$ cat config.mk
export PLATFORM = ihp-sg13g2
export DESIGN_NAME = muldiv_unit
export DESIGN_NICKNAME = d
export VERILOG_FILES = /design/src/rtl/muldiv_unit.sv
export SDC_FILE = /design/constraint.sdc
export NUM_CORES = 1
export LEC_CHECK = 0
export CORE_ASPECT_RATIO = 1.1
export CORE_MARGIN = 22
export CORE_UTILIZATION = 65
export CTS_CLUSTER_SIZE = 4
export DETAILED_ROUTE_END_ITERATION = 10
export DONT_BUFFER_PORTS = 1
export PLACE_DENSITY = 0.8
export SKIP_CTS_REPAIR_TIMING = 1
export SYNTH_ARGS = -nofsm -noshare
export SYNTH_HDL_FRONTEND = slang
export SYNTH_SLANG_ARGS = --single-unit
$ cat constraint.sdc
create_clock -name clk -period 2.5 [get_ports clk]
set_clock_uncertainty 0.1 [all_clocks]
set_input_delay 0.25 -clock clk [delete_from_list [all_inputs] [get_ports clk]]
set_output_delay 0.25 -clock clk [all_outputs]
set_load 0.02 [all_outputs]
$ cat src/rtl/muldiv_unit.sv
// muldiv_unit: iterative multiply/divide unit with architectural HI/LO.
// Sits beside the ALU in EX; busy stalls IF/ID/EX while an op runs.
//
// Ports:
//   clk, rst            clock, asynchronous active-low reset
//   start, op, a, b     request, opcode, rs/rt operands
//   flush               abort the operation in flight
//   busy, done          busy in RUN/FIXUP, one-cycle commit pulse
//   hi, lo              HI/LO registers
//   div_by_zero         sticky, cleared by the next accepted start
//
// Optional: define MULDIV_MADD_EN to enable MADD (op 110) and
// MADDU (op 111), which accumulate the product into {hi,lo}.
module muldiv_unit #(
    parameter int WIDTH          = 32,
    parameter int BITS_PER_CYCLE = 1
) (
    input  logic             clk,
    input  logic             rst,
    input  logic             start,
    input  logic [2:0]       op,
    input  logic [WIDTH-1:0] a,
    input  logic [WIDTH-1:0] b,
    input  logic             flush,
    output logic             busy,
    output logic             done,
    output logic [WIDTH-1:0] hi,
    output logic [WIDTH-1:0] lo,
    output logic             div_by_zero
);

    localparam int N  = WIDTH / BITS_PER_CYCLE;
    localparam int CW = (N > 1) ? $clog2(N) : 1;
    localparam logic [CW-1:0] LAST = CW'(N - 1);

    typedef enum logic [1:0] {
        S_IDLE,
        S_RUN,
        S_FIXUP
    } state_e;

    state_e state_q, state_d;

    // acc: product high half / partial remainder
    // sh:  multiplier shifting out / quotient shifting in
    // opnd: magnitude of multiplicand / divisor
    logic [WIDTH-1:0] acc_q, acc_d;
    logic [WIDTH-1:0] sh_q, sh_d;
    logic [WIDTH-1:0] opnd_q, opnd_d;
    logic [CW-1:0]    cnt_q, cnt_d;
    logic             is_div_q, is_div_d;
    logic             neg_q, neg_d;
    logic             rneg_q, rneg_d;
    logic             dz_q, dz_d;
    logic             madd_q, madd_d;
    logic [WIDTH-1:0] hi_q, hi_d;
    logic [WIDTH-1:0] lo_q, lo_d;
    logic             done_q, done_d;
    logic             dbz_q, dbz_d;

    logic op_mult, op_div, op_move, op_madd, op_signed;
    logic idle_req, accept_arith, accept_move, commit;

    // ---------------- decode ----------------
    always_comb begin
        op_mult   = (op == 3'b000) || (op == 3'b001);
        op_div    = (op == 3'b010) || (op == 3'b011);
        op_move   = (op == 3'b100) || (op == 3'b101);
`ifdef MULDIV_MADD_EN
        op_madd   = (op[2:1] == 2'b11);
`else
        op_madd   = 1'b0;
`endif
        // even opcodes are the signed variants
        op_signed = ~op[0];
        idle_req  = (state_q == S_IDLE) && start && !flush;
        accept_arith = idle_req && (op_mult || op_div || op_madd);
        accept_move  = idle_req && op_move;
    end

    // ---------------- FSM: state register ----------------
    always_ff @(posedge clk or negedge rst) begin
        if (!rst) begin
            state_q <= S_IDLE;
        end else begin
            state_q <= state_d;
        end
    end

    // ---------------- FSM: next state ----------------
    always_comb begin
        state_d = state_q;
        unique case (state_q)
            S_IDLE: begin
                if (accept_arith) begin
                    state_d = S_RUN;
                end
            end
            S_RUN: begin
                if (flush) begin
                    state_d = S_IDLE;
                end else if (cnt_q == LAST) begin
                    state_d = S_FIXUP;
                end
            end
            S_FIXUP: begin
                state_d = S_IDLE;
            end
            default: begin
                state_d = S_IDLE;
            end
        endcase
    end

    // ---------------- FSM: outputs ----------------
    always_comb begin
        busy   = (state_q != S_IDLE);
        commit = (state_q == S_FIXUP) && !flush;
    end

    // ---------------- iteration datapath ----------------
    logic [WIDTH-1:0] acc_n, sh_n;
    logic [WIDTH:0]   rs, sum;
    logic             qb;

    always_comb begin
        acc_n = acc_q;
        sh_n  = sh_q;
        rs    = '0;
        sum   = '0;
        qb    = 1'b0;
        for (int i = 0; i < BITS_PER_CYCLE; i++) begin
            if (is_div_q) begin
                // restoring step; rs < 2*divisor so result fits
                rs = {acc_n, sh_n[WIDTH-1]};
                if (rs >= {1'b0, opnd_q}) begin
                    acc_n = WIDTH'(rs - {1'b0, opnd_q});
                    qb    = 1'b1;
                end else begin
                    acc_n = rs[WIDTH-1:0];
                    qb    = 1'b0;
                end
                sh_n = {sh_n[WIDTH-2:0], qb};
            end else begin
                sum = {1'b0, acc_n}
                    + (sh_n[0] ? {1'b0, opnd_q} : '0);
                acc_n = sum[WIDTH:1];
                sh_n  = {sum[0], sh_n[WIDTH-1:1]};
            end
        end
    end

    // ---------------- sign fixup / commit value ----------------
    logic [2*WIDTH-1:0] prod, prod_s, res;
    logic [WIDTH-1:0]   quo_s, rem_s;

    always_comb begin
        prod   = {acc_q, sh_q};
        prod_s = neg_q ? -prod : prod;
        // divide by zero: quotient all ones, remainder
        // (|a| with dividend sign) reproduces a
        quo_s  = dz_q ? '1 : (neg_q ? -sh_q : sh_q);
        rem_s  = rneg_q ? -acc_q : acc_q;
        res    = is_div_q ? {rem_s, quo_s} : prod_s;
`ifdef MULDIV_MADD_EN
        if (madd_q) begin
            res = {hi_q, lo_q} + prod_s;
        end
`endif
    end

    // ---------------- next-state datapath ----------------
    logic a_neg, b_neg;

    always_comb begin
        acc_d    = acc_q;
        sh_d     = sh_q;
        opnd_d   = opnd_q;
        cnt_d    = cnt_q;
        is_div_d = is_div_q;
        neg_d    = neg_q;
        rneg_d   = rneg_q;
        dz_d     = dz_q;
        madd_d   = madd_q;
        hi_d     = hi_q;
        lo_d     = lo_q;
        dbz_d    = dbz_q;
        done_d   = commit || accept_move;

        a_neg = op_signed && a[WIDTH-1];
        b_neg = op_signed && b[WIDTH-1];

        if (accept_arith) begin
            acc_d    = '0;
            sh_d     = a_neg ? -a : a;
            opnd_d   = b_neg ? -b : b;
            cnt_d    = '0;
            is_div_d = op_div;
            neg_d    = a_neg ^ b_neg;
            rneg_d   = a_neg;
            dz_d     = op_div && (b == '0);
            madd_d   = op_madd;
        end else if (state_q == S_RUN) begin
            acc_d = acc_n;
            sh_d  = sh_n;
            cnt_d = cnt_q + 1'b1;
        end

        if (accept_arith || accept_move) begin
            dbz_d = 1'b0;
        end else if (commit && is_div_q && dz_q) begin
            dbz_d = 1'b1;
        end

        if (commit) begin
            {hi_d, lo_d} = res;
        end else if (accept_move) begin
            if (op[0]) begin
                lo_d = a;
            end else begin
                hi_d = a;
            end
        end
    end

    // ---------------- datapath registers ----------------
    always_ff @(posedge clk or negedge rst) begin
        if (!rst) begin
            acc_q    <= '0;
            sh_q     <= '0;
            opnd_q   <= '0;
            cnt_q    <= '0;
            is_div_q <= 1'b0;
            neg_q    <= 1'b0;
            rneg_q   <= 1'b0;
            dz_q     <= 1'b0;
            madd_q   <= 1'b0;
            hi_q     <= '0;
            lo_q     <= '0;
            done_q   <= 1'b0;
            dbz_q    <= 1'b0;
        end else begin
            acc_q    <= acc_d;
            sh_q     <= sh_d;
            opnd_q   <= opnd_d;
            cnt_q    <= cnt_d;
            is_div_q <= is_div_d;
            neg_q    <= neg_d;
            rneg_q   <= rneg_d;
            dz_q     <= dz_d;
            madd_q   <= madd_d;
            hi_q     <= hi_d;
            lo_q     <= lo_d;
            done_q   <= done_d;
            dbz_q    <= dbz_d;
        end
    end

    assign done        = done_q;
    assign hi          = hi_q;
    assign lo          = lo_q;
    assign div_by_zero = dbz_q;

endmodule
## Word level (Yosys, flattened, before mapping)

Index checks and enable logic that the tools add are counted.

| word-level totals | value |
|---|---|
| register bits after elaboration | 173 |
| input port bits | 71 |
| output and inout port bits | 67 |

| operators by class | value |
|---|---|
| $add $sub $neg | 8 |
| order comparisons | 1 |
| eq/ne operators | 11 |
| muxes and demuxes | 30 |
| bitwise operators | 2 |
| reduce and logical (&&, ||, !) cells | 28 |

Operators by type and width:

| cell | count |
|---|---|
| $mux 32 | 19 |
| $mux 64 | 2 |
| $neg 32->32 | 4 |
| $neg 64->64 | 1 |
| $add 32x32->33 | 1 |
| $ge 33x32->1 | 1 |
| $logic_not 32->1 | 1 |
| $sub 32x32->32 | 1 |
| $logic_and 1x1->1 | 10 |
| $mux 5 | 2 |
| $reduce_bool 2->1 | 5 |
| $eq 3x2->1 const B | 2 |
| $eq 3x3->1 const B | 2 |
| $logic_or 1x1->1 | 6 |
| $mux 2 | 3 |
| $reduce_and 2->1 | 3 |
| $add 5x1->5 const B | 1 |
| $eq 5x5->1 const B | 1 |
| $pmux 2 s2 | 1 |
| $eq 3x1->1 const B | 1 |
| $logic_not 3->1 | 1 |
| $mux 1 | 3 |
| $ne 3x3->1 const B | 1 |
| $eq 2x1->1 const B | 1 |
| 7 further kinds | 7 |

## Depth between registers and ports, before layout

Gate-level depths: netlist (run 1).

| logic depth | value |
|---|---|
| word-level depth | 6 |
| mapped depth | 17 |

## Worst setup path after synthesis (run 1)

Ideal clock, no wire load.

| timing | value |
|---|---|
| path kind | input -> register |
| start | in b[1] |
| end | reg dz_q |
| arrival time | 2.051 ns |
| data required time | 2.272 ns |
| setup slack | 0.221 ns |
| stages | 15 |
| cell sequence | buf_8 -> nor4_2 -> and4_1 -> buf_8 -> nand4_1 -> nor4_2 -> nand3_1 -> buf_4 -> nand2b_2 -> or3_2 -> nor4_2 -> nand3_1 -> nor2_2 -> nand3b_1 -> o21ai_1 |

| on the way | value |
|---|---|
| longest elaborated chain between the ends | 2 |

Ends and longest elaborated chain:

| item | RTL line | RTL |
|---|---|---|
| start, declared | 23 | `input logic [WIDTH-1:0] b,` |
| $logic_not 32->1 | 201 | `dz_d = op_div && (b == '0);` |
| $logic_and 1x1->1 | 201 |  |
| end signal, assigned | 250 | `dz_q <= dz_d;` |
| end, declared | 54 | `logic dz_q, dz_d;` |

Every way passes these cells.
A chain may end at the register's enable or synchronous reset.

## Worst setup path in the final report (run 1)

| timing | value |
|---|---|
| start | reg opnd_q[1] |
| end | reg acc_q[31] |

| on the way | value |
|---|---|
| longest elaborated chain between the ends | 5 |
| elaborated cells on any way between the ends | 8 |
| classes of those cells | 2 x add/sub; 1 x order compare; 5 x mux |

Ends and longest elaborated chain:

| item | RTL line | RTL |
|---|---|---|
| start, declared | 49 | `logic [WIDTH-1:0] opnd_q, opnd_d;` |
| start signal, assigned | 245 | `opnd_q <= opnd_d;` |
| $mux 32 (tied with other cells) | 146 | `+ (sh_n[0] ? {1'b0, opnd_q} : '0);` |
| $add 32x32->33 or $mux 32 (tied branches) | 146, 136 |  |
| $mux 32 * | 133 | `if (is_div_q) begin` |
| $mux 32 * | 203 | `end else if (state_q == S_RUN) begin` |
| $mux 32 * | 193 | `if (accept_arith) begin` |
| end signal, assigned | 229 | `acc_q <= '0;` |
| end signal, assigned | 243 | `acc_q <= acc_d;` |
| end, declared | 47 | `logic [WIDTH-1:0] acc_q, acc_d;` |

Mark *: on every way between the ends. The rest lies on a longest branch, timed or not. The select of a mux whose other input is x is not followed.

==> metrics.yaml, run 1 <==
firstDrtPassIters: 5
yosysUniqueCellTypes: 36
crit_fanout: 5
yosys.area_share.simple: 0.2614
fin_crit_ns: 2.485
grt_pass1_wl_microns: 103800
clock_latency_ns: 0.37
fmax_mhz: 402.5
arrival_ns: 2.64
htreeDepth: 5
leakage_nw: 916.9
tightest_slew_ns: 0.5839
grt.metal4_usage: 0.01456
drv_fanout: 2
dp_hpwl_microns: 53160
overflow: 0
status: "complete, but fails checks"
violations: "hold timing, fanout limit"
setup-violations-final: 0
die-area_sq_um: 63950
fillers: 1937
die_w_microns: 243.1
muxShareOfSynthArea: 0.01024
drive_gt1_frac: 0.06565
clock-sinks: 173
syn-num-nets: 2328
synth_comb_area_leader: "simple AND/OR/NAND/NOR gates"
finalPower_w: 0.01429
ir_drop_uv: 17570
core.rowCount: 57
cts-root-buf: "buf_8"
stdcell_count: 2422
seq_area_sq_um: 8488
netlist_instances: 2257
hold_violations: 16
rsz0062_at_grt: "yes"
initial_core_util: 0.6622
grt-busiest-layer: "Metal2"
drt_wl_total_microns: 71920
routabilityCongestion: 0.5353
reg2reg_slack_ns: 0.02
detail-route-antenna-nets: 0
clockBufferDepth: 3
maxCapViolCount: 0
yosysSeqAreaShare: 0.2990
grtUsageTotal: 0.1374
finalInstanceArea_sq_um: 31570
ios: 138
grt_pass1_vias: 15030
cts_buffers: 49
drc: 0
syn_to_final_growth_pct: 11.33
synth_compound_area_frac: 0.2061
wl_per_cell_microns: 29.70
multiInputGateArea_sq_um: 17060
cts.clk_slew.worst_paths_ns: 0.03
io_buffer_count: 0
powerDensity_nw_per_um2: 452.7
nets: 2482
die_y_microns: 263.0
max_slew_margin: 0.7671
coreArea_sq_um: 42820
use_metal2: 0.3452
synthesis.area_sq_um: 28350
drt_iter0_drc: 1448
whs_ns: -0.07557
finalMaxSlewViolations: 0
end_kind: "register"
synthXorXnorAreaFrac: 0.1193
antenna_cells: 0
n_tap_cell: 0
fin_crit_sh: 0.9939
setup-tns-final_ns: 0
post_dp_cell_area_sq_um: 28210
via_per_inst: 6.964
metal3_usage: 0.2058
num_vias: 16870
crit_type: "reg2reg"
placed_cells: 2259
startpoint_type: "register"
hold_path.class: "in2async"
ys_warn_count: 1
antenna_found_initial: 0
cts_tree: "done"
ys_ff_latch: 173
grt_max_degree: 174
crit_required_ns: 2.66
avgSynthCellArea_sq_um: 12.56
==> Yosys cell counts <==
library cell  instances  area share
nand3b_1              6      0.0027
nand2b_2              1     0.00051
buf_2                47       0.015
nand2_2               2     0.00077
a21o_1               31       0.014
nor2_2                2     0.00077
and3_1               16      0.0072
and2_1               72       0.023
or2_1                21      0.0067
nand4_1              17      0.0065
xor2_1               78       0.040
xnor2_1             155       0.079
nand2b_1             58       0.019
nor3_2                3      0.0017
dfrbpq_1            173        0.30
buf_1               233       0.060
or4_1                10      0.0051
inv_1                97       0.019
and4_1                3      0.0015
buf_4                16      0.0082
nor4_2                9      0.0069
nand2_1             267       0.068
buf_8                 3      0.0025
nor4_1               28       0.011
nand3_1              50       0.016
a221oi_1             43       0.022
a21oi_1             128       0.041
mux2_1               16       0.010
or3_1                18      0.0081
or3_2                 1     0.00051
o21ai_1             289       0.092
a22oi_1              92       0.035
nor3_1               52       0.017
nor2b_1              54       0.017
a21oi_2               3      0.0015
nor2_1              163       0.042
==> worst max-delay path, cell delays in order (launching register included) <==
cell      delay (ns)
dfrbpq_2        0.20
buf_8           0.08
a22oi_1         0.08
o21ai_1         0.19
a221oi_1        0.19
or4_1           0.32
a21oi_2         0.11
o21ai_1         0.09
a221oi_1        0.18
a221oi_1        0.11
buf_2           0.11
o21ai_1         0.16
buf_1           0.12
nand3_1         0.08
a221oi_1        0.16
nand2b_1        0.09
==> flip-flops by register name (all words and copies together), names as in the netlist <==
name         flops
neg_q            1
is_div_q         1
hi              32
rneg_q           1
lo              32
done             1
sh_q            32
opnd_q          32
acc_q           32
dz_q             1
div_by_zero      1
state_q          2
cnt_q            5
==> cell usage in the layout (no fill, tap or decap), drive strengths merged <==
cell type    instances
buf                379
o21ai              289
nand2              269
dfrbpq             173
nor2               165
xnor2              155
a21oi              131
inv                110
a22oi               92
xor2                78
dlygate4sd3         72
and2                72
nand2b              59
nor3                55
nor2b               54
nand3               50
a221oi              43
nor4                37
a21o                31
or2                 21
or3                 19
nand4               17
mux2                16
and3                16
or4                 10
nand3b               6
and4                 3
==> cells by family after synthesis <==
group	count (synthesis)
AO/OA/AOI/OAI	586
XOR/XNOR	233
buffers and inverters	396
flip-flops	173
multiplexers	16
AND/OR/NAND/NOR	853
==> stage by stage <==
| step | setup WS (ns) | util | hold slack [ns] |
|---|---|---|---|
| floorplan | 0.2214 | - | 0.1730 |
| global placement | -0.006102 | 0.6588 | 0.1930 |
| detailed placement | -0.04714 | 0.6588 | 0.1967 |
| CTS | -0.08168 | 0.6956 | -0.1786 |
| global route | -0.1242 | 0.7372 | -0.0006076 |
| finish | 0.01528 | 0.7372 | -0.07557 |
==> power by group <==
part | switching [W] | internal, W | total [W]
Clock | 0.00102 | 0.00192 | 0.00294
Combinational | 0.00340 | 0.00252 | 0.00592
Sequential | 0.000689 | 0.00474 | 0.00543
Total | 0.00511 | 0.00918 | 0.0143
==> layer usage <==
| metal | part of all wire | vias up | wire (microns) |
|---|---|---|---|
| Metal4 | 0.11 | 14 | 7840 |
| Metal2 | 0.47 | 7786 | 33500 |
| Metal3 | 0.42 | 1071 | 30520 |
| Metal5 | 0.00086 | - | 62 |
| Metal1 | - | 7997 | - |
==> final timing paths <==
| check | cells after the start | endpoint | startpoint |
|---|---|---|---|
| worst max-delay path | 15 | acc_q[31] | opnd_q[1] |
| worst min-delay path | 0 | opnd_q[28] | rst |
| worst max register to register | 15 | acc_q[31] | opnd_q[1] |
| worst min register to register | 2 | opnd_q[12] | opnd_q[12] |
| max in group asynchronous | 1 | opnd_q[29] | rst |
| min in group clk | 3 | opnd_q[9] | b[9] |
==> final cells by class <==
class | instances | share of cell area
Inverter | 97 | 0.01673
Sequential cell | 173 | 0.2689
Clock buffer | 49 | 0.04765
Clock inverter | 13 | 0.002242
Timing Repair Buffer | 402 | 0.1239
Multi-Input combinational cell | 1688 | 0.5406
Note: power is estimated with default switching activity, not from simulation.
==> run 2, diff against run 1 <==
ABC_AREA = 1   (was default)
SLEW_MARGIN = 15   (was default)
==> run 2 against run 1 <==
Effect of this change:
- the flow finishes with violations (hold timing, fanout limit, setup timing)
- critical path depth up 29
- final area up 3.6%
- maximum frequency down 38%
- global-route usage up 1.2 points
==> metrics.yaml, run 2 <==
netlist_instances: 2189
cts-root-buf: "buf_8"
grt-busiest-layer: "Metal2"
ios: 138
drive_gt1_frac: 0.1175
synth_common_cells: "nand2_1 (377), inv_1 (268), nor2_1 (222), nand3_1 (199), dfrbpq_1 (173)"
grt_max_degree: 174
coreArea_sq_um: 38410
wl_per_cell_microns: 28.08
die_y_microns: 251.3
drt_iter0_drc: 1984
netlist_top_cells_area: "dfrbpq_1 (33%), nand2_1 (11%), nand3_1 (7.1%)"
cts_buffers: 49
overflow: 0
fin_crit_ns: 3.981
end_kind: "register"
n_tap_cell: 0
nets: 2869
fin_crit_sh: 1.592
syn-num-nets: 2260
dp_hpwl_microns: 53100
p_int_w: 0.009252
startpoint_type: "register"
yosysUniqueCellTypes: 31
synth_top_area_cell: "dfrbpq_1"
crit_fanout: 3
tightest_slew_ns: 0.7639
setup-violations-final: 87
crit_required_ns: 2.65
finalMaxSlewViolations: 0
ir_drop_uv: 19550
ys_warn_count: 1
use_metal2: 0.3842
hold_violations: 81
antenna_cells: 0
layout_common_cells: "buf_1 (627), nand2_1 (303), inv_1 (258)"
maxCapViolCount: 0
drt_wl_total_microns: 78860
post_dp_cell_area_sq_um: 28290
grt.metal4_usage: 0.02549
rsz0062_at_grt: "yes"
drc: 0
detail-route-antenna-nets: 0
p_clk_frac: 0.200
synth_top_area_frac: 0.3339
clock_latency_ns: 0.38
antenna_found_initial: 0
cpMostUsedCell: "buf_1"
core.rowCount: 54
cts.clk_slew.worst_paths_ns: 0.03
fin_ws_ns: -1.481
avgSynthCellArea_sq_um: 11.60
crit_type: "reg2reg"
clock-sinks: 173
die-area_sq_um: 58400
yosysSeqAreaShare: 0.3339
routabilityCongestion: 0.5557
synthesis.area_sq_um: 25380
cts_tree: "done"
pwr-share-seq: 0.373
setup-tns-final_ns: -68.32
initial_core_util: 0.6609
drv_fanout: 2
grt_pass1_wl_microns: 102900
critPathMaxStageDelay_ns: 0.19
comb_power_share: 0.427
hold_path.class: "in2async"
status: "complete, but fails checks"
p_sw_w: 0.005326
fmax_mhz: 251.2
layout_commonest_cell: "buf_1"
swShare: 0.3653
io_buffer_count: 0
crit_slowest_cell: "dfrbpq_2"
whs_ns: -0.06261
via_per_inst: 6.689
clockBufferDepth: 3
arrival_ns: 4.13
max_slew_margin: 0.6953
die_w_microns: 232.4
num_vias: 18790
grtUsageTotal: 0.1496
finalInstanceArea_sq_um: 32690
syn_to_final_growth_pct: 28.78
fillers: 1380
grt_pass1_vias: 15310
powerDensity_nw_per_um2: 446.0
firstDrtPassIters: 5
ys_ff_latch: 173
yosysMostFrequentCell: "nand2_1"
violations: "hold timing, fanout limit, setup timing"
synth_flop_cell: "dfrbpq_1"
metal3_usage: 0.2130
htreeDepth: 5
leakage_nw: 631.8
## run 2: cell types whose count changed after synthesis, moves of 59 or more
cell	change
and2_1	-72
buf_1	-73
inv_1	+171
nand2_1	+110
nand3_1	+149
nor2_1	+59
o21ai_1	-122
xnor2_1	-101
xor2_1	-64
## run 2: through the flow
step / setup WS (ns) / utilization / total power [W] / instances
after floorplan: -0.8699 / - / 0.008807 / 2189
final: -1.481 / 0.8511 / 0.01458 / 2809
after global routing: -1.566 / 0.8511 / 0.01526 / 2809
after global placement: -0.7691 / 0.7363 / 0.01033 / 2536
after detailed placement: -0.9394 / 0.7365 / 0.01056 / 2537
after CTS: -0.9786 / 0.7775 / 0.01347 / 2599
## run 2: cell type report
type | count | area, sq um | area share
Inverter | 281 | 1671 | 0.05112
Clock inverter | 13 | 70.76 | 0.002165
Timing Repair Buffer | 732 | 6305 | 0.1929
Sequential cell | 173 | 8484 | 0.2595
Clock buffer | 49 | 1504 | 0.04601
Multi-Input combinational cell | 1561 | 14650 | 0.4483
## run 2: worst paths after layout
check / cells past startpoint / end / startpoint / slack (ns)
worst max-delay path: 44 / lo[10] / sh_q[0] / -1.48
worst min-delay path: 0 / cnt_q[4] / rst / -0.06
worst max register to register: 44 / lo[10] / sh_q[0] / -1.48
worst min register to register: 1 / cnt_q[4] / cnt_q[4] / 0.19
max in group asynchronous: 1 / opnd_q[10] / rst / 1.30
min in group clk: 3 / opnd_q[23] / b[22] / 0.01
## run 2: kinds of logic after synthesis
kind of cell | count (synthesis) | synth area share
flip-flops | 173 | 0.3339
buffers and inverters | 455 | 0.1137
XOR/XNOR | 68 | 0.03889
multiplexers | 3 | 0.002145
AO/OA/AOI/OAI | 456 | 0.1747
AND/OR/NAND/NOR | 1034 | 0.3366
## run 2: power by group through the flow
stage | logic (W) | registers (W) | clock network (W)
after floorplan | 0.00374 | 0.00507 | 0
after global placement | 0.00492 | 0.00541 | 0
after detailed placement | 0.00512 | 0.00544 | 0
after CTS | 0.00518 | 0.00542 | 0.00288
after global routing | 0.00674 | 0.00551 | 0.00302
final | 0.00622 | 0.00544 | 0.00292
## run 2: critical path, delay by kind of cell (launching register included)
kind	cells	cell delay, ns
and+or+nand+nor	8	0.79
AOI/OAI and AO/OA	2	0.13
buffers and inverters	34	2.62
DFF	1	0.19
## run 2: per-layer routing
layer	up-vias	wire length, microns
Metal3	1773	30240
Metal2	8438	34550
Metal4	57	13750
Metal5	-	317
Metal1	8521	-
==> run 3, diff against run 2 <==
CORE_UTILIZATION = 40   (was 65)
PLACE_DENSITY = default   (was 0.8)
==> run 3 against run 2 <==
Effect of this change:
- the flow still finishes with violations (hold timing, fanout limit, setup timing)
- clock power about the same
- sequential cell count unchanged
- combinational power decreased by 6.3%
- sequential share of layout area decreased by 0.21 points
- wire length decreased by 6.6%
- non-clock buffer count increased by 37
- maximum frequency increased by 10%
- worst hold slack got worse by 0.025 ns
- critical path depth increased by 1
- final cell count increased by 1.3%
- utilization decreased by 32 points
- via count decreased by 8.4%
- critical endpoint is now hi[29]
==> metrics.yaml, run 3 (synthesized netlist as in run 2, its figures left out) <==
drt_wl_total_microns: 73660
detail-route-antenna-nets: 0
end_kind: "register"
p_clk_frac: 0.205
via_per_inst: 6.051
die_y_microns: 308.2
htreeDepth: 5
crit_required_ns: 2.66
rsz0062_at_grt: "yes"
startpoint_type: "register"
route.metal4.wl_microns: 6556
drive_gt1_frac: 0.1110
initial_core_util: 0.4055
p_int_w: 0.009172
layout_commonest_cell: "buf_1"
cts_tree: "done"
powerDensity_nw_per_um2: 429.0
cp.depth: 45
hold_path.class: "in2async"
fin_crit_sh: 1.444
worst_path_dominant_cell_family: "simple AND/OR/NAND/NOR gates"
setup-violations-final: 86
clock-sinks: 173
grt_pass1_vias: 15300
final_util: 0.5265
nets: 2906
drt_iter0_drc: 1163
clockBufferDepth: 3
die_w_microns: 284.2
maxCapViolCount: 0
coreArea_sq_um: 62600
max_slew_margin: 0.7964
cts.clk_slew.worst_paths_ns: 0.03
routabilityCongestion: 0.5063
n_tap_cell: 0
num_vias: 17220
antenna_cells: 0
p_sw_w: 0.004964
cts_buffers: 49
grt_pass1_wl_microns: 102900
antenna_found_initial: 0
arrival_ns: 3.77
pwr-share-seq: 0.382
layout_common_cells: "buf_1 (650), nand2_1 (318), inv_1 (258)"
fin_ws_ns: -1.110
drv_fanout: 1
wl_per_cell_microns: 25.88
finalMaxSlewViolations: 0
crit_type: "reg2reg"
core.rowCount: 69
swShare: 0.3511
post_dp_cell_area_sq_um: 28410
status: "complete, but fails checks"
ir_drop_uv: 12410
firstDrtPassIters: 5
violations: "hold timing, fanout limit, setup timing"
fin_crit_ns: 3.610
dp_hpwl_microns: 54660
syn_to_final_growth_pct: 29.83
leakage_nw: 2039
grtUsageTotal: 0.09984
cpMostUsedCell: "nor2_2"
reg2regPathDepth: 45
overflow: 0
fillers: 3688
clock_latency_ns: 0.39
ios: 138
crit_slowest_cell: "dfrbpq_2"
critPathMaxStageDelay_ns: 0.18
whs_ns: -0.08808
tightest_slew_ns: 0.5106
finalInstanceArea_sq_um: 32950
wl_metal3_microns: 31320
preCtsSetupSlack_ns: -1.029
placed_cells: 2546
io_buffer_count: 0
drc: 0
cts-root-buf: "buf_8"
crit_fanout: 3
hold_violations: 82
comb_power_share: 0.413
stdcell_count: 2846
fmax_mhz: 277.0
die-area_sq_um: 87590
critPathBufInv: 11
wl_metal2_microns: 35750
grt_max_degree: 174
==> run 3: cell count changes in the layout (fill, tap and decap cells not counted), moves of 3 or more <==
cell	before	now
buf_1	627	650
buf_16	23	20
buf_4	2	6
buf_8	47	51
dlygate4sd3_1	46	57
nand2_1	303	318
nand2_2	86	71
==> run 3: path summary, 6_finish.rpt <==
path | start | slack (ns) | end
max | sh_q[0] | -1.11 | hi[29]
min | rst | -0.09 | opnd_q[29]
max reg2reg | sh_q[0] | -1.11 | hi[29]
min reg2reg | cnt_q[4] | 0.19 | cnt_q[4]
max in group asynchronous | rst | 2.23 | hi[3]
min in group clk | a[26] | 0.02 | sh_q[26]
==> run 3: final cells by class <==
| cell class | count | area (sq um) | share of cell area |
|---|---|---|---|
| Timing Repair Buffer | 769 | 6650 | 0.2018 |
| Clock inverter | 13 | 70.76 | 0.002147 |
| Clock buffer | 49 | 1504 | 0.04564 |
| Multi-Input combinational cell | 1561 | 14590 | 0.4427 |
| Inverter | 281 | 1657 | 0.05027 |
| Sequential cell | 173 | 8484 | 0.2574 |
==> run 3: through the flow <==
stage | TNS (ns) | total power, W
after global placement | -57.60 | 0.01043
after global routing | -81.82 | 0.01495
after CTS | -57.88 | 0.01347
final | -58.21 | 0.01414
after detailed placement | -62.43 | 0.01057
after floorplan | -33.82 | 0.008807
==> run 3: layer usage <==
layer   track usage  up-vias  share of wire
Metal1            -     8580              -
Metal2       0.2439     7783           0.49
Metal3       0.1593      841           0.43
Metal4     0.005878       16          0.089
Metal5            0        -        0.00035
==> run 3: power groups by stage <==
stage	combinational, W	clock, W	sequential [W]
6_report	0.00583	0.00290	0.00541
5_1_grt	0.00643	0.00303	0.00549
4_1_cts	0.00517	0.00290	0.00541
3_5_place_dp	0.00514	0	0.00543
3_3_place_gp	0.00501	0	0.00542
2_1_floorplan	0.00374	0	0.00507
